File: src/rtl/id_ex_stage_if.sv
// id_ex_stage_if
//   Bundle of every non-clock/reset signal between the decode stage and its
//   neighbours (IF/ID register, register file, write-back, EX stage).
//   master : the environment (IF/ID, regfile, WB, EX) driving the stage
//   slave  : the id_ex_stage itself
//   Inputs to the stage : if_valid, if_instr, if_pc, flush, rf_rd1, rf_rd2,
//                         wb_regwrite, wb_rd, wb_data
//   Outputs of the stage: rf_ra1, rf_ra2, id_stall, ex_valid, ex_cls, ex_pc,
//                         ex_opa, ex_opb, ex_imm, ex_rd, ex_regwrite
interface id_ex_stage_if;
  logic        if_valid;
  logic [31:0] if_instr;
  logic [63:0] if_pc;
  logic        flush;

  logic [4:0]  rf_ra1;
  logic [4:0]  rf_ra2;
  logic [63:0] rf_rd1;
  logic [63:0] rf_rd2;

  logic        wb_regwrite;
  logic [4:0]  wb_rd;
  logic [63:0] wb_data;

  logic        id_stall;

  logic        ex_valid;
  logic [2:0]  ex_cls;
  logic [63:0] ex_pc;
  logic [63:0] ex_opa;
  logic [63:0] ex_opb;
  logic [63:0] ex_imm;
  logic [4:0]  ex_rd;
  logic        ex_regwrite;

  modport master (
    output if_valid, if_instr, if_pc, flush,
    output rf_rd1, rf_rd2,
    output wb_regwrite, wb_rd, wb_data,
    input  rf_ra1, rf_ra2, id_stall,
    input  ex_valid, ex_cls, ex_pc, ex_opa, ex_opb, ex_imm, ex_rd, ex_regwrite
  );

  modport slave (
    input  if_valid, if_instr, if_pc, flush,
    input  rf_rd1, rf_rd2,
    input  wb_regwrite, wb_rd, wb_data,
    output rf_ra1, rf_ra2, id_stall,
    output ex_valid, ex_cls, ex_pc, ex_opa, ex_opb, ex_imm, ex_rd, ex_regwrite
  );
endinterface

File: src/rtl/id_ex_stage.sv
// id_ex_stage
//   Instruction decode for the LEGv8 subset plus the ID/EX pipeline register.
//   Drives register-file read addresses, bypasses same-cycle write-back data,
//   detects load-use hazards (one-cycle stall + bubble) and honours flushes.
//   Ports:
//     clk   : rising-edge clock
//     reset : asynchronous active-low reset (0 clears the ID/EX register)
//     bus   : id_ex_stage_if.slave -- IF/ID inputs, regfile read ports,
//             write-back bus, stall output and the registered ex_* outputs
module id_ex_stage (
  input logic          clk,
  input logic          reset,
  id_ex_stage_if.slave bus
);

  typedef enum logic [2:0] {
    CLS_NOP  = 3'd0,
    CLS_ADD  = 3'd1,
    CLS_SUB  = 3'd2,
    CLS_ADDI = 3'd3,
    CLS_LDUR = 3'd4,
    CLS_STUR = 3'd5,
    CLS_CBZ  = 3'd6,
    CLS_B    = 3'd7
  } cls_e;

  typedef struct packed {
    logic        valid;
    cls_e        cls;
    logic [63:0] pc;
    logic [63:0] opa;
    logic [63:0] opb;
    logic [63:0] imm;
    logic [4:0]  rd;
    logic        regwrite;
  } idex_t;

  localparam logic [4:0] XZR = 5'd31;

  logic [31:0] instr;
  cls_e        dec_cls;
  logic [4:0]  ra1;
  logic [4:0]  ra2;
  logic        use1;
  logic        use2;
  logic [63:0] dec_imm;
  logic [63:0] opa;
  logic [63:0] opb;
  logic        dec_regwrite;
  logic        hazard;
  idex_t       ex_q;
  idex_t       ex_d;

  assign instr = bus.if_instr;

  // Decode: most specific opcode widths first so the first match wins.
  always_comb begin
    dec_cls = CLS_NOP;
    if (instr[31:21] == 11'h458)      dec_cls = CLS_ADD;
    else if (instr[31:21] == 11'h658) dec_cls = CLS_SUB;
    else if (instr[31:21] == 11'h7C2) dec_cls = CLS_LDUR;
    else if (instr[31:21] == 11'h7C0) dec_cls = CLS_STUR;
    else if (instr[31:22] == 10'h244) dec_cls = CLS_ADDI;
    else if (instr[31:24] == 8'hB4)   dec_cls = CLS_CBZ;
    else if (instr[31:26] == 6'h05)   dec_cls = CLS_B;
  end

  // Register addresses and which of them the instruction actually reads.
  // STUR/CBZ take their second source from the Rt field (Reg2Loc).
  always_comb begin
    ra1 = instr[9:5];
    ra2 = instr[20:16];
    use1 = 1'b0;
    use2 = 1'b0;
    unique case (dec_cls)
      CLS_ADD, CLS_SUB: begin
        use1 = 1'b1;
        use2 = 1'b1;
      end
      CLS_ADDI, CLS_LDUR: begin
        use1 = 1'b1;
      end
      CLS_STUR: begin
        ra2  = instr[4:0];
        use1 = 1'b1;
        use2 = 1'b1;
      end
      CLS_CBZ: begin
        ra2  = instr[4:0];
        use2 = 1'b1;
      end
      default: begin
        use1 = 1'b0;
        use2 = 1'b0;
      end
    endcase
  end

  always_comb begin
    dec_imm = '0;
    unique case (dec_cls)
      CLS_ADDI:           dec_imm = {52'd0, instr[21:10]};
      CLS_LDUR, CLS_STUR: dec_imm = {{55{instr[20]}}, instr[20:12]};
      CLS_CBZ:            dec_imm = {{43{instr[23]}}, instr[23:5], 2'b00};
      CLS_B:              dec_imm = {{36{instr[25]}}, instr[25:0], 2'b00};
      default:            dec_imm = '0;
    endcase
  end

  // Operand fetch with write-back bypass; XZR reads zero and is never bypassed.
  always_comb begin
    if (ra1 == XZR)
      opa = '0;
    else if (bus.wb_regwrite && (bus.wb_rd == ra1))
      opa = bus.wb_data;
    else
      opa = bus.rf_rd1;

    if (ra2 == XZR)
      opb = '0;
    else if (bus.wb_regwrite && (bus.wb_rd == ra2))
      opb = bus.wb_data;
    else
      opb = bus.rf_rd2;
  end

  always_comb begin
    dec_regwrite = 1'b0;
    if ((dec_cls == CLS_ADD) || (dec_cls == CLS_SUB) ||
        (dec_cls == CLS_ADDI) || (dec_cls == CLS_LDUR))
      dec_regwrite = (instr[4:0] != XZR);
  end

  // Load-use: the load in EX cannot supply its data to a consumer in ID yet.
  always_comb begin
    hazard = 1'b0;
    if (ex_q.valid && (ex_q.cls == CLS_LDUR) && (ex_q.rd != XZR) &&
        bus.if_valid && !bus.flush) begin
      if ((use1 && (ra1 == ex_q.rd)) || (use2 && (ra2 == ex_q.rd)))
        hazard = 1'b1;
    end
  end

  always_comb begin
    ex_d          = '0;
    ex_d.valid    = bus.if_valid;
    ex_d.cls      = dec_cls;
    ex_d.pc       = bus.if_pc;
    ex_d.opa      = opa;
    ex_d.opb      = opb;
    ex_d.imm      = dec_imm;
    ex_d.rd       = instr[4:0];
    ex_d.regwrite = bus.if_valid && dec_regwrite;
  end

  // Flush and hazard both load an all-zero bubble; flush also suppresses
  // the stall through the !flush term in the hazard condition.
  always_ff @(posedge clk or negedge reset) begin
    if (!reset)
      ex_q <= '0;
    else if (bus.flush || hazard)
      ex_q <= '0;
    else
      ex_q <= ex_d;
  end

  assign bus.rf_ra1      = ra1;
  assign bus.rf_ra2      = ra2;
  assign bus.id_stall    = hazard;
  assign bus.ex_valid    = ex_q.valid;
  assign bus.ex_cls      = ex_q.cls;
  assign bus.ex_pc       = ex_q.pc;
  assign bus.ex_opa      = ex_q.opa;
  assign bus.ex_opb      = ex_q.opb;
  assign bus.ex_imm      = ex_q.imm;
  assign bus.ex_rd       = ex_q.rd;
  assign bus.ex_regwrite = ex_q.regwrite;

endmodule

File: src/flat_wrapper.sv
// flat-port wrapper written by rule: the top's interface ports become plain ports
module id_ex_stage_flat 
  (clk, reset, bus_if_valid, bus_if_instr, bus_if_pc, bus_flush, bus_rf_rd1, bus_rf_rd2, bus_wb_regwrite, bus_wb_rd, bus_wb_data, bus_rf_ra1, bus_rf_ra2, bus_id_stall, bus_ex_valid, bus_ex_cls, bus_ex_pc, bus_ex_opa, bus_ex_opb, bus_ex_imm, bus_ex_rd, bus_ex_regwrite);
  id_ex_stage_if bus_i ();
  input logic clk;
  input logic reset;
  input wire logic [$bits(bus_i.if_valid)-1:0] bus_if_valid;
  input wire logic [$bits(bus_i.if_instr)-1:0] bus_if_instr;
  input wire logic [$bits(bus_i.if_pc)-1:0] bus_if_pc;
  input wire logic [$bits(bus_i.flush)-1:0] bus_flush;
  input wire logic [$bits(bus_i.rf_rd1)-1:0] bus_rf_rd1;
  input wire logic [$bits(bus_i.rf_rd2)-1:0] bus_rf_rd2;
  input wire logic [$bits(bus_i.wb_regwrite)-1:0] bus_wb_regwrite;
  input wire logic [$bits(bus_i.wb_rd)-1:0] bus_wb_rd;
  input wire logic [$bits(bus_i.wb_data)-1:0] bus_wb_data;
  output wire logic [$bits(bus_i.rf_ra1)-1:0] bus_rf_ra1;
  output wire logic [$bits(bus_i.rf_ra2)-1:0] bus_rf_ra2;
  output wire logic [$bits(bus_i.id_stall)-1:0] bus_id_stall;
  output wire logic [$bits(bus_i.ex_valid)-1:0] bus_ex_valid;
  output wire logic [$bits(bus_i.ex_cls)-1:0] bus_ex_cls;
  output wire logic [$bits(bus_i.ex_pc)-1:0] bus_ex_pc;
  output wire logic [$bits(bus_i.ex_opa)-1:0] bus_ex_opa;
  output wire logic [$bits(bus_i.ex_opb)-1:0] bus_ex_opb;
  output wire logic [$bits(bus_i.ex_imm)-1:0] bus_ex_imm;
  output wire logic [$bits(bus_i.ex_rd)-1:0] bus_ex_rd;
  output wire logic [$bits(bus_i.ex_regwrite)-1:0] bus_ex_regwrite;
  assign bus_i.if_valid = bus_if_valid;
  assign bus_i.if_instr = bus_if_instr;
  assign bus_i.if_pc = bus_if_pc;
  assign bus_i.flush = bus_flush;
  assign bus_i.rf_rd1 = bus_rf_rd1;
  assign bus_i.rf_rd2 = bus_rf_rd2;
  assign bus_i.wb_regwrite = bus_wb_regwrite;
  assign bus_i.wb_rd = bus_wb_rd;
  assign bus_i.wb_data = bus_wb_data;
  assign bus_rf_ra1 = bus_i.rf_ra1;
  assign bus_rf_ra2 = bus_i.rf_ra2;
  assign bus_id_stall = bus_i.id_stall;
  assign bus_ex_valid = bus_i.ex_valid;
  assign bus_ex_cls = bus_i.ex_cls;
  assign bus_ex_pc = bus_i.ex_pc;
  assign bus_ex_opa = bus_i.ex_opa;
  assign bus_ex_opb = bus_i.ex_opb;
  assign bus_ex_imm = bus_i.ex_imm;
  assign bus_ex_rd = bus_i.ex_rd;
  assign bus_ex_regwrite = bus_i.ex_regwrite;
  id_ex_stage u_core (.clk(clk), .reset(reset), .bus(bus_i));
endmodule
File: config.mk
export PLATFORM = asap7
export DESIGN_NAME = id_ex_stage_flat
export DESIGN_NICKNAME = d
export VERILOG_FILES = /design/src/rtl/id_ex_stage_if.sv /design/src/rtl/id_ex_stage.sv /design/src/flat_wrapper.sv
export SDC_FILE = /design/constraint.sdc
export NUM_CORES = 1
export LEC_CHECK = 0
export ABC_AREA = 1
export ABC_CLOCK_PERIOD_IN_PS = 840
export BUFFER_PORTS_ARGS = -buffer_cell BUFx2_ASAP7_75t_R
export CAP_MARGIN = 10
export CORE_UTILIZATION = 23
export CORNER = BC
export CTS_CLUSTER_DIAMETER = 50
export DETAILED_ROUTE_END_ITERATION = 12
export GPL_TIMING_DRIVEN = 0
export PLACE_DENSITY_LB_ADDON = 0.2
export SYNTH_ARGS = -nofsm -noshare
export SYNTH_HDL_FRONTEND = slang
export SYNTH_SLANG_ARGS = --single-unit
File: constraint.sdc
# times in ps, capacitances in fF
create_clock -name clk -period 840 [get_ports clk]
set_input_delay 252 -clock clk [delete_from_list [all_inputs] [get_ports clk]]
set_output_delay 252 -clock clk [all_outputs]
set_load 1 [all_outputs]
## After elaboration in Yosys (flattened, before gate mapping)

Index checks and enable logic that the tools add are counted.

- Register bits: 266
- Input port bits: 298
- Output and inout port bits: 277
- Logic and storage cells: 69

- Equality and inequality tests: 23
- Muxes and demuxes: 19
- Reductions and logical operators: 19

Operators with widths:

| kind | count |
|---|---|
| 266-bit 2-to-1 mux | 1 |
| 64-bit 2-to-1 mux | 4 |
| 64-bit one-hot mux with 4 select lines | 1 |
| 11-bit == test (second input constant) | 4 |
| 3-bit 2-to-1 mux | 7 |
| 5-bit == test | 4 |
| 3-bit == test (second input constant) | 5 |
| 10-bit == test (second input constant) | 1 |
| 5-bit == test (second input constant) | 2 |
| 5-bit != test (second input constant) | 2 |
| 1-bit logical AND | 9 |
| 8-bit == test (second input constant) | 1 |
| 3-bit by 2-bit == test with 1-bit output (second input constant) | 2 |
| 6-bit by 3-bit == test with 1-bit output (second input constant) | 1 |
| 1-bit logical OR | 5 |
| 1-bit 2-to-1 mux | 5 |
| 5-bit 2-to-1 mux | 1 |
| 5-bit OR reduction | 1 |
| 2-bit OR reduction | 2 |
| 4-bit OR reduction | 1 |
| 3-bit by 1-bit == test with 1-bit output (second input constant) | 1 |
| 1-bit logical NOT | 1 |

## Longest topological paths before layout

Gate-level depths: netlist of the first run.

- Word-level depth: 18
- Depth in mapped cells: 16
- Depth with buffers taken out: 14

## Worst setup path before layout of the first run

OpenSTA, ideal clock, no wires.

- Kind: input to output
- From: input port bus_if_instr[24]
- To: output port bus_id_stall
- Data arrival time: 411.6 ps
- Required time: 588.0 ps
- Slack: 176.4 ps
- Stages: 12
- Path buffers: 1
- Path through: INVx1 > NAND2x1 > NOR2x1 > NAND2x2 > OAI21x1 > BUFx6f > NAND2x1 > NAND2x1 > OAI22x1 > NOR2x1 > AOI21x1 > NOR2x1

- Cells in the longest elaborated chain, start to end: 15
- Elaborated cells on any way between the ends: 30
- Those cells by class: eq/ne (13); mux (11); reduce/logical (6)

Ends and longest elaborated chain:

| item | line | text |
|---|---|---|
| start, declared | flat_wrapper.sv:8 | `input wire logic [$bits(bus_i.if_instr)-1:0] bus_if_instr;` |
| 8-bit == test | id_ex_stage.sv:64 | `else if (instr[31:24] == 8'hB4) dec_cls = CLS_CBZ;` |
| 3-bit 2-to-1 mux | id_ex_stage.sv:64 |  |
| 3-bit 2-to-1 mux | id_ex_stage.sv:63 | `else if (instr[31:22] == 10'h244) dec_cls = CLS_ADDI;` |
| 3-bit 2-to-1 mux | id_ex_stage.sv:62 | `else if (instr[31:21] == 11'h7C0) dec_cls = CLS_STUR;` |
| 3-bit 2-to-1 mux | id_ex_stage.sv:61 | `else if (instr[31:21] == 11'h7C2) dec_cls = CLS_LDUR;` |
| 3-bit 2-to-1 mux | id_ex_stage.sv:60 | `else if (instr[31:21] == 11'h658) dec_cls = CLS_SUB;` |
| 3-bit 2-to-1 mux (*) | id_ex_stage.sv:59 | `if (instr[31:21] == 11'h458) dec_cls = CLS_ADD;` |
| 3-bit == test | id_ex_stage.sv:75 | `unique case (dec_cls)` |
| 2-bit OR reduction (no line) | n/a |  |
| 5-bit 2-to-1 mux | id_ex_stage.sv:75 |  |
| 5-bit == test | id_ex_stage.sv:139 | `if ((use1 && (ra1 == ex_q.rd)) \|\| (use2 && (ra2 == ex_q.rd)))` |
| 1-bit logical AND | id_ex_stage.sv:139 |  |
| 1-bit logical OR (*) | id_ex_stage.sv:139 |  |
| 1-bit 2-to-1 mux (*) | id_ex_stage.sv:139 |  |
| 1-bit 2-to-1 mux (*) | id_ex_stage.sv:137 | `if (ex_q.valid && (ex_q.cls == CLS_LDUR) && (ex_q.rd != XZR) &&` |
| end, declared | flat_wrapper.sv:18 | `output wire logic [$bits(bus_i.id_stall)-1:0] bus_id_stall;` |

Mark *: on every way between the ends. The rest lies on a longest branch, timed or not.

## Worst setup path after layout of the first run

- From: input port bus_if_instr[30]
- To: output port bus_id_stall

- Cells in the longest elaborated chain, start to end: 16
- Elaborated cells on any way between the ends: 32
- Those cells by class: eq/ne (14); mux (12); reduce/logical (6)

Ends and longest elaborated chain:

| item | line | text |
|---|---|---|
| 6-bit by 3-bit == test with 1-bit output | id_ex_stage.sv:65 | `else if (instr[31:26] == 6'h05) dec_cls = CLS_B;` |
| 3-bit 2-to-1 mux | id_ex_stage.sv:65 |  |
| 3-bit 2-to-1 mux | id_ex_stage.sv:64 |  |
| 3-bit 2-to-1 mux | id_ex_stage.sv:63 |  |
| 3-bit 2-to-1 mux | id_ex_stage.sv:62 |  |
| 3-bit 2-to-1 mux | id_ex_stage.sv:61 |  |
| 3-bit 2-to-1 mux | id_ex_stage.sv:60 |  |
| 3-bit 2-to-1 mux (*) | id_ex_stage.sv:59 |  |
| 3-bit == test | id_ex_stage.sv:75 |  |
| 2-bit OR reduction (no line) | n/a |  |
| 5-bit 2-to-1 mux | id_ex_stage.sv:75 |  |
| 5-bit == test | id_ex_stage.sv:139 |  |
| 1-bit logical AND | id_ex_stage.sv:139 |  |
| 1-bit logical OR (*) | id_ex_stage.sv:139 |  |
| 1-bit 2-to-1 mux (*) | id_ex_stage.sv:139 |  |
| 1-bit 2-to-1 mux (*) | id_ex_stage.sv:137 |  |

Marked as above.

==> metrics.yaml, run 1 <==
ctsResizeCount: 0
synth_fa_ha_area_share_pct: 0
post-route-drc-count: 0
wl_um: 6910
numClockSinks: 230
hold_buffers: 0
grt_pass1_wl_um: 9980
worst-endpoint-arrival_ps: 468
rsz0062_at_grt: "false"
numCtsBuffers: 16
detail_route.first_pass.iterations: 4
vias: 16100
synth_xor_area_share_pct: 0.298
async_flop_share_pct: 100
post-synth-top-area-cell: "DFFASRHQNx1"
fin_crit_ps: 720
dpl.hpwl_um: 5760
grt_max_degree: 78
synth_compound_area_share_pct: 14.0
drive_gt1_share_pct: 38.8
startpoint_type: "input pin"
yosys.cell_types.count: 37
die_w_um: 32.6
power_density_nw_per_um2: 3210
finalSetupViolations: 0
synth_area_um2: 215
ys_seq_elements: 230
p_leak_nw: 132
synth_top_area_share_pct: 40.5
critical_path_class: "in -> out"
htree_levels: 1
drt_iter0_markers: 218
synth_cells: 1616
slew_violations: 0
port-buffer-count: 574
rrSetupSlack_ps: 568
core_um2: 923
final_core_util_pct: 30.6
start_util_pct: 23.3
synthToLayoutAreaGrowth_pct: 31.2
cp_max_fo: 10
fin_setup_tns_ps: 0
gr-total-overflow: 0
synth_most_common_cell: "INVx1"
finalClockSkew_ps: 6.82
drv_cap: 0
wl_m3_um: 3210
synth_comb_area_leader: "simple AND/OR/NAND/NOR gates"
dieArea_um2: 1060
ys_seq_area_share_pct: 40.5
grt_use_total_pct: 7.72
syn_area_per_cell_um2: 0.133
cts_buffer_depth: 3
synth.area.top_cells: "DFFASRHQNx1 (41%), NOR2x2 (13%), INVx1 (9.4%), NOR3x1 (5.4%), NOR2x1 (5.0%)"
die_height_um: 32.6
place_congestion: 0.578
wirelength_m2_um: 2510
worst_slack_ps: 120
wl_m4_um: 577
grt_pass1_vias: 15900
cts_root_buffer: "BUFx8"
routed_via_density: 5.89
clkTransAtPathRegs_ps: 13
routedWlPerCell_um: 2.53
max_slew_margin_pct: 32.9
synthFlopType: "DFFASRHQNx1"
dp.cells: 2703
postCtsSetupBuffers: 0
nNetsFinal: 2738
ant_nets: 0
worst_pin_slew_ps: 215
n_antenna_cell: 0
io_pins: 575
worstSkewPairLatency_ps: 67
finalPower_mw: 0.907
endpoint_kind: "output pin"
placementRows: 112
dp_slack_ps: 120
hold_path_class: "reg -> reg"
cts_tree: "done"
hold_viol_final: 0
fmax_mhz: 1390
finalCritPeriodShare_pct: 85.8
fin_cells: 2730
yosys.area_share.simple_pct: 29.1
ir_worst_vdd_mv: 1.52
status: "completed"
synth_common_cells: "INVx1 (463), DFFASRHQNx1 (230), NOR2x2 (193), NOR2x1 (123), NAND2x1 (104)"
synth_warnings: 1
cp_data_required_time_ps: 588
[metrics by stage]
step / hold slack (ps) / area, um2
2_1_floorplan: 105 / 225
3_3_place_gp: 126 / 275
3_5_place_dp: 125 / 276
4_1_cts: 122 / 282
5_1_grt: 124 / 282
6_report: 118 / 282
[logic make-up after synthesis]
family	after synthesis
AOI/OAI and AO/OA	269
xor gates and xnor gates	4
buffers and inverters	592
DFF	230
other	1
and+or+nand+nor	520
[routing by layer]
layer / up-vias / global-route usage (%)
M3: 949 / 15.3
M1: 6098 / -
M2: 8596 / 15.9
M7: - / 0
M6: 0 / 0
M4: 437 / 2.76
M5: 6 / 3.98
[sequential cells by signal (all words and copies together), names as in the netlist]
signal	count
u_core.bus.ex_opa	64
u_core.bus.ex_opb	64
u_core.bus.ex_pc	64
u_core.bus.ex_imm	28
u_core.bus.ex_rd	5
u_core.bus.ex_cls	3
u_core.bus.ex_regwrite	1
u_core.bus.ex_valid	1
[path summary, 6_finish.rpt]
kind / start / to / cells past startpoint
setup / recovery: bus_if_instr[30] / bus_id_stall / 15
hold / removal: u_core.bus.ex_cls[2] / u_core.bus.ex_valid / 4
setup reg to reg: u_core.bus.ex_rd[3] / u_core.bus.ex_opa[43] / 9
hold reg to reg: u_core.bus.ex_cls[2] / u_core.bus.ex_valid / 4
max in group asynchronous: reset / u_core.bus.ex_pc[3] / 2
min in group asynchronous: reset / u_core.bus.ex_opb[26] / 1
[worst max-delay path, cell delays in order]
cell	delay (ps)
BUFx2	18
INVx1	11
NAND2x1	10
NOR2x1	16
NAND2x2	23
OAI21x1	14
BUFx6f	19
NOR2x1	10
NOR2x1	20
AOI21x1	14
NAND2x1	8
NOR2x1	11
AOI21x1	11
NOR2x1	9
BUFx2	15
[cell type report]
cell class                 count  area, um2
sequential                   230       87.2
tie                          230       10.1
buffer                       126       14.2
tap                          281       8.19
inverter                     466       20.4
multi-input combinational    793       93.2
fill                        4613        640
clock buffer                  23       5.76
clock inverter                 4      0.365
timing repair buffer         577       42.9
[report_power, final]
part	internal, mW	total, mW	switching, mW
registers	0.302	0.308	0.00678
clock network	0.191	0.351	0.159
logic	0.0999	0.248	0.148
[placed cells by master, fill, tap and decap left out, types with 72 or more instances in the layout]
cell           n
INVx1        463
AOI21x1       88
DFFASRHQNx1  230
NOR2x2       193
OAI21x1       73
NOR3x1        72
NOR2x1       123
TIEHIx1      230
BUFx2        647
NAND2x1      104
Power figures use the tool's default switching activity.
==> run 2, diff against run 1 <==
--- a/config.mk
+++ b/config.mk
@@ -14,6 +14,7 @@
 export CTS_CLUSTER_DIAMETER = 50
 export DETAILED_ROUTE_END_ITERATION = 12
 export GPL_TIMING_DRIVEN = 0
+export MAX_ROUTING_LAYER = M5
 export PLACE_DENSITY_LB_ADDON = 0.2
 export SYNTH_ARGS = -nofsm -noshare
 export SYNTH_HDL_FRONTEND = slang
==> run 2 against run 1 <==
First-iteration DRC count fell by 6.0%; via count fell by 0.31%; total power barely moved; clock skew rose by 0.62 ps; critical endpoint unchanged; sequential cell count did not move; sequential power barely moved.
==> metrics.yaml, run 2 (same netlist as run 1, synthesis figures left out) <==
status: "completed"  # unchanged
drt_iter0_markers: 205  # was 218
critical_path_class: "in -> out"  # unchanged
hold_buffers: 0  # unchanged
finalClockSkew_ps: 7.44  # was 6.82 ps
endpoint_kind: "output pin"  # unchanged
n_antenna_cell: 0  # unchanged
drive_gt1_share_pct: 38.8  # unchanged
worst-endpoint-arrival_ps: 468  # about the same
startpoint_type: "input pin"  # unchanged
cp_data_required_time_ps: 588  # about the same
p_leak_nw: 132  # unchanged
vias: 16000  # was 16100
start_util_pct: 23.3  # unchanged
synthToLayoutAreaGrowth_pct: 31.2  # unchanged
detail_route.first_pass.iterations: 4  # unchanged
wirelength_m2_um: 2610  # was 2510 um
hold_viol_final: 0  # unchanged
dieArea_um2: 1060  # unchanged
cts_root_buffer: "BUFx8"  # unchanged
wl_um: 6910  # unchanged
drv_cap: 0  # unchanged
grt_pass1_vias: 15800  # was 15900
die_height_um: 32.6  # unchanged
wl_m4_um: 481  # was 577 um
dp.cells: 2703  # unchanged
routed_via_density: 5.87  # was 5.89
numCtsBuffers: 16  # unchanged
htree_levels: 1  # unchanged
cp_max_fo: 10  # unchanged
worstSkewPairLatency_ps: 68  # was 67 ps
postCtsSetupBuffers: 0  # unchanged
slew_violations: 0  # unchanged
hold_path_class: "reg -> reg"  # unchanged
port-buffer-count: 574  # unchanged
worst_pin_slew_ps: 205  # was 215 ps
fin_cells: 2730  # unchanged
ctsResizeCount: 0  # unchanged
clkTransAtPathRegs_ps: 12  # was 13 ps
place_congestion: 0.630  # was 0.578
core_um2: 923  # unchanged
dpl.hpwl_um: 5760  # unchanged
power_density_nw_per_um2: 3220  # was 3210 nW/um2
rsz0062_at_grt: "false"  # unchanged
max_slew_margin_pct: 35.8  # was 32.9%
fmax_mhz: 1390  # about the same
final_core_util_pct: 30.6  # unchanged
fin_crit_ps: 720  # about the same
io_pins: 575  # unchanged
grt_max_degree: 78  # unchanged
placementRows: 112  # unchanged
gr-total-overflow: 0  # unchanged
final_cell_mix: "BUFx2 (647), INVx1 (463), DFFASRHQNx1 (230), TIEHIx1 (230), NOR2x2 (193)"  # unchanged
post-route-drc-count: 0  # unchanged
ant_nets: 0  # unchanged
nNetsFinal: 2738  # unchanged
numClockSinks: 230  # unchanged
wl_m3_um: 3210  # about the same
ir_worst_vdd_mv: 1.52  # about the same
die_w_um: 32.6  # unchanged
mostFrequentLayoutCell: "BUFx2"  # unchanged
holdWs_ps: 120  # was 118 ps
grt_use_total_pct: 10.0  # was 7.72%
routedWlPerCell_um: 2.53  # unchanged
cts_tree: "done"  # unchanged
finalSetupViolations: 0  # unchanged
cts_buffer_depth: 3  # unchanged
fin_setup_tns_ps: 0  # unchanged
finalCritPeriodShare_pct: 85.8  # about the same
grt_pass1_wl_um: 9990  # was 9980 um
==> run 2: cell counts in the layout (fill, tap and decap cells not counted) <==
Identical to the previous run, type by type.
==> run 2: layout make-up <==
class / count / area (um2)
Timing Repair Buffer: 577 / 42.9
Fill cell: 4613 / 640
Sequential cell: 230 / 87.2
Clock inverter: 4 / 0.365
Multi-Input combinational cell: 793 / 93.2
Tie cell: 230 / 10.1
Tap cell: 281 / 8.19
Inverter: 466 / 20.4
Clock buffer: 23 / 5.76
Buffer: 126 / 14.2
==> run 2: worst max-delay path, stage by stage <==
cell and delay, ps:
BUFx2 18, INVx1 11, NAND2x1 10, NOR2x1 16, NAND2x2 23, OAI21x1 14, BUFx6f 19, NOR2x1 10
NOR2x1 21, AOI21x1 14, NAND2x1 8, NOR2x1 11, AOI21x1 12, NOR2x1 8, BUFx2 15
==> run 2: final timing paths <==
kind                       cells past startpoint                 start  slack [ps]               endpoint
max reg2reg                                    9   u_core.bus.ex_rd[3]         567  u_core.bus.ex_opa[43]
max in group asynchronous                      3                 reset         526  u_core.bus.ex_opb[63]
max                                           15      bus_if_instr[30]         120           bus_id_stall
min in group asynchronous                      1                 reset         188  u_core.bus.ex_opb[26]
min                                            4  u_core.bus.ex_cls[2]         120    u_core.bus.ex_valid
min reg2reg                                    4  u_core.bus.ex_cls[2]         120    u_core.bus.ex_valid
==> run 2: metal layers <==
layer,part of all wire (%),global-route usage [%]
M7,0,-
M6,0,-
M5,8.8,3.96
M4,7.0,2.15
M3,46,15.3
M2,38,16.5
==> run 2: report_power, final <==
part           internal (mW)  leakage [nW]  switching [mW]
clock                  0.191          5.89           0.160
combinational         0.0999           101           0.148
sequential             0.302          25.0         0.00679
==> run 2: per-stage QoR <==
step | cell area, um2 | setup WS [ps] | total power [mW]
floorplan | 225 | 176 | 0.472
global placement | 275 | 120 | 0.565
detailed placement | 276 | 120 | 0.566
CTS | 282 | 119 | 0.921
global route | 282 | 107 | 0.945
finish | 282 | 120 | 0.908
==> run 3, diff against run 2 <==
--- a/config.mk
+++ b/config.mk
@@ -5,7 +5,6 @@
 export SDC_FILE = /design/constraint.sdc
 export NUM_CORES = 1
 export LEC_CHECK = 0
-export ABC_AREA = 1
 export ABC_CLOCK_PERIOD_IN_PS = 840
 export BUFFER_PORTS_ARGS = -buffer_cell BUFx2_ASAP7_75t_R
 export CAP_MARGIN = 10
==> run 3 against run 2 <==
Via count down 9.4%; critical path depth fell by 4; wire length shrank 8.8%; critical path type unchanged.
==> metrics.yaml, run 3 <==
status: "completed"  # unchanged
worst_pin_slew_ps: 191  # was 205 ps
synth_common_cells: "INVx1 (244), DFFASRHQNx1 (230), AND2x2 (158), AND3x1 (133), BUFx2 (103)"  # was INVx1 (463), DFFASRHQNx1 (230), NOR2x2 (193), NOR2x1 (123), NAND2x1 (104)
wl_um: 6300  # was 6910 um
ff2ff_path_depth: 8  # was 9
slew_violations: 0  # unchanged
drt_iter0_markers: 335  # was 205
cp-endpoint: "bus_id_stall"  # unchanged
synth_cells: 1234  # was 1616
die_height_um: 29.2  # was 32.6 um
postCtsSetupBuffers: 0  # unchanged
drive_gt1_share_pct: 52.0  # was 38.8%
final_core_util_pct: 32.2  # was 30.6%
cp_max_fo: 9  # was 10
wl_m3_um: 2730  # was 3210 um
grt_pass1_vias: 13900  # was 15800
placed_cell_area_um2: 230  # was 276 um2
drv_cap: 0  # unchanged
dp.cells: 2290  # was 2703
dieArea_um2: 853  # was 1060 um2
routedWlPerCell_um: 2.72  # was 2.53 um
synth_comb_area_leader: "simple AND/OR/NAND/NOR gates"  # unchanged
port-buffer-count: 573  # was 574
synth_warnings: 1  # unchanged
cts_tree: "done"  # unchanged
grt_pass1_wl_um: 8890  # was 9990 um
htree_levels: 1  # unchanged
finalPower_mw: 0.841  # was 0.908 mW
synth_area_um2: 170  # was 215 um2
wl_m4_um: 594  # was 481 um
start_util_pct: 23.2  # was 23.3%
gr-total-overflow: 0  # unchanged
cts_buffer_depth: 3  # unchanged
async_flop_share_pct: 100  # unchanged
rsz0062_at_grt: "false"  # unchanged
grt_max_degree: 69  # was 78
worst-endpoint-arrival_ps: 466  # was 468 ps
fillers: 3761  # was 4613
cts_root_buffer: "BUFx8"  # unchanged
min_delay_path_depth: 6  # was 4
hold_viol_final: 0  # unchanged
synth_most_common_cell: "INVx1"  # unchanged
holdWs_ps: 138  # was 120 ps
stdcell_area_um2: 236  # was 282 um2
hold_path_class: "reg -> reg"  # unchanged
core_um2: 733  # was 923 um2
endpoint_kind: "output pin"  # unchanged
synthFlopType: "DFFASRHQNx1"  # unchanged
dpl.hpwl_um: 5110  # was 5760 um
grt_use_total_pct: 11.1  # was 10.0%
die_w_um: 29.2  # was 32.6 um
yosys.cell_types.count: 32  # was 37
power_density_nw_per_um2: 3560  # was 3220 nW/um2
place_congestion: 0.632  # was 0.630
fmax_mhz: 1390  # about the same
dp_slack_ps: 122  # was 120 ps
ant_nets: 0  # unchanged
post-synth-top-area-cell: "DFFASRHQNx1"  # unchanged
syn_area_per_cell_um2: 0.138  # was 0.133 um2
synthToLayoutAreaGrowth_pct: 38.8  # was 31.2%
wirelength_m2_um: 2450  # was 2610 um
r2r_end: "u_core.bus.ex_opb[45]"  # was u_core.bus.ex_opa[43]
synth.area.top_cells: "DFFASRHQNx1 (51%), AND2x2 (8.1%), AND3x1 (6.8%), INVx1 (6.3%), OA21x2 (5.0%)"  # was DFFASRHQNx1 (41%), NOR2x2 (13%), INVx1 (9.4%), NOR3x1 (5.4%), NOR2x1 (5.0%)
n_antenna_cell: 0  # unchanged
p_leak_nw: 120  # was 132 nW
fin_cells: 2315  # was 2730
finalSetupViolations: 0  # unchanged
fin_setup_tns_ps: 0  # unchanged
placementRows: 100  # was 112
ir_worst_vdd_mv: 2.53  # was 1.52 mV
worst_slack_ps: 122  # was 120 ps
numClockSinks: 230  # unchanged
rrSetupSlack_ps: 571  # was 567 ps
numCtsBuffers: 15  # was 16
hold_buffers: 0  # unchanged
worstSkewPairLatency_ps: 67  # was 68 ps
seqCellArea_um2: 87.2  # unchanged
multiInputGateArea_um2: 61.9  # was 93.2 um2
critical_path_class: "in -> out"  # unchanged
fin_crit_ps: 718  # was 720 ps
routed_via_density: 6.28  # was 5.87
final_cell_mix: "BUFx2 (678), INVx1 (244), DFFASRHQNx1 (230), TIEHIx1 (230), AND2x2 (158)"  # was BUFx2 (647), INVx1 (463), DFFASRHQNx1 (230), TIEHIx1 (230), NOR2x2 (193)
critPathLaunch: "bus_if_instr[30]"  # unchanged
nNetsFinal: 2354  # was 2738
vias: 14500  # was 16000
ys_seq_area_share_pct: 51.2  # was 40.5%
clkTransAtPathRegs_ps: 16  # was 12 ps
ys_seq_elements: 230  # unchanged
synth_compound_area_share_pct: 16.9  # was 14.0%
ctsResizeCount: 0  # unchanged
post-route-drc-count: 0  # unchanged
max_slew_margin_pct: 40.4  # was 35.8%
r2r-start: "u_core.bus.ex_rd[2]"  # was u_core.bus.ex_rd[3]
finalClockSkew_ps: 7.52  # was 7.44 ps
mostFrequentLayoutCell: "BUFx2"  # unchanged
startpoint_type: "input pin"  # unchanged
detail_route.first_pass.iterations: 4  # unchanged
synth_xor_area_share_pct: 1.79  # was 0.298%
synth_fa_ha_area_share_pct: 0  # unchanged
cp_data_required_time_ps: 588  # about the same
finalCritPeriodShare_pct: 85.5  # was 85.8%
io_pins: 575  # unchanged
synth_top_area_share_pct: 51.2  # was 40.5%
yosys.area_share.simple_pct: 17.6  # was 29.1%
==> run 3: power by group <==
group	leakage (nW)	internal [mW]	switching, mW
clock network	5.63	0.189	0.150
registers	25.0	0.302	0.00690
logic	89.5	0.100	0.0934
==> run 3: per-layer routing <==
| layer | vias up | GRT usage (%) | part of all wire (%) |
|---|---|---|---|
| M6 | 0 | - | 0 |
| M4 | 392 | 3.03 | 9.4 |
| M1 | 5348 | - | - |
| M3 | 1035 | 15.8 | 43 |
| M5 | 0 | 4.21 | 8.5 |
| M7 | - | - | 0 |
| M2 | 7759 | 19.3 | 39 |
==> run 3: worst max-delay path: stages <==
cell	delay, ps
BUFx2	16
NOR2x1	11
AND4x1	39
AO32x1	23
AO21x1	12
BUFx2	20
XNOR2x2	25
AND2x2	15
AND4x1	19
OA21x2	17
BUFx2	14
==> run 3: cell families (layout without fill, tap and decap cells) <==
| logic type | count (synthesis) | after routing |
|---|---|---|
| buffers and inverters | 376 | 977 |
| AND/OR/NAND/NOR | 334 | 334 |
| AO/OA/AOI/OAI | 274 | 274 |
| flip-flops | 230 | 230 |
| XOR/XNOR | 19 | 19 |
| other | 1 | 230 |
==> run 3: worst min path at each step <==
stage,to,startpoint
global placement,u_core.bus.ex_opb[12],u_core.bus.ex_valid
detailed placement,u_core.bus.ex_opb[11],u_core.bus.ex_valid
floorplan,u_core.bus.ex_opb[0],u_core.bus.ex_cls[2]
CTS,u_core.bus.ex_opb[11],u_core.bus.ex_valid
finish,u_core.bus.ex_opb[13],u_core.bus.ex_valid
global route,u_core.bus.ex_opb[13],u_core.bus.ex_valid
==> run 3: area by class of cell <==
class | instances | area share (%)
clock buffer | 24 | 2.44
multi-input combinational | 627 | 26.2
timing repair buffer | 576 | 18.1
tap | 251 | 3.10
tie | 230 | 4.26
inverter | 245 | 4.54
sequential | 230 | 36.9
clock inverter | 1 | 0.0370
buffer | 131 | 4.39
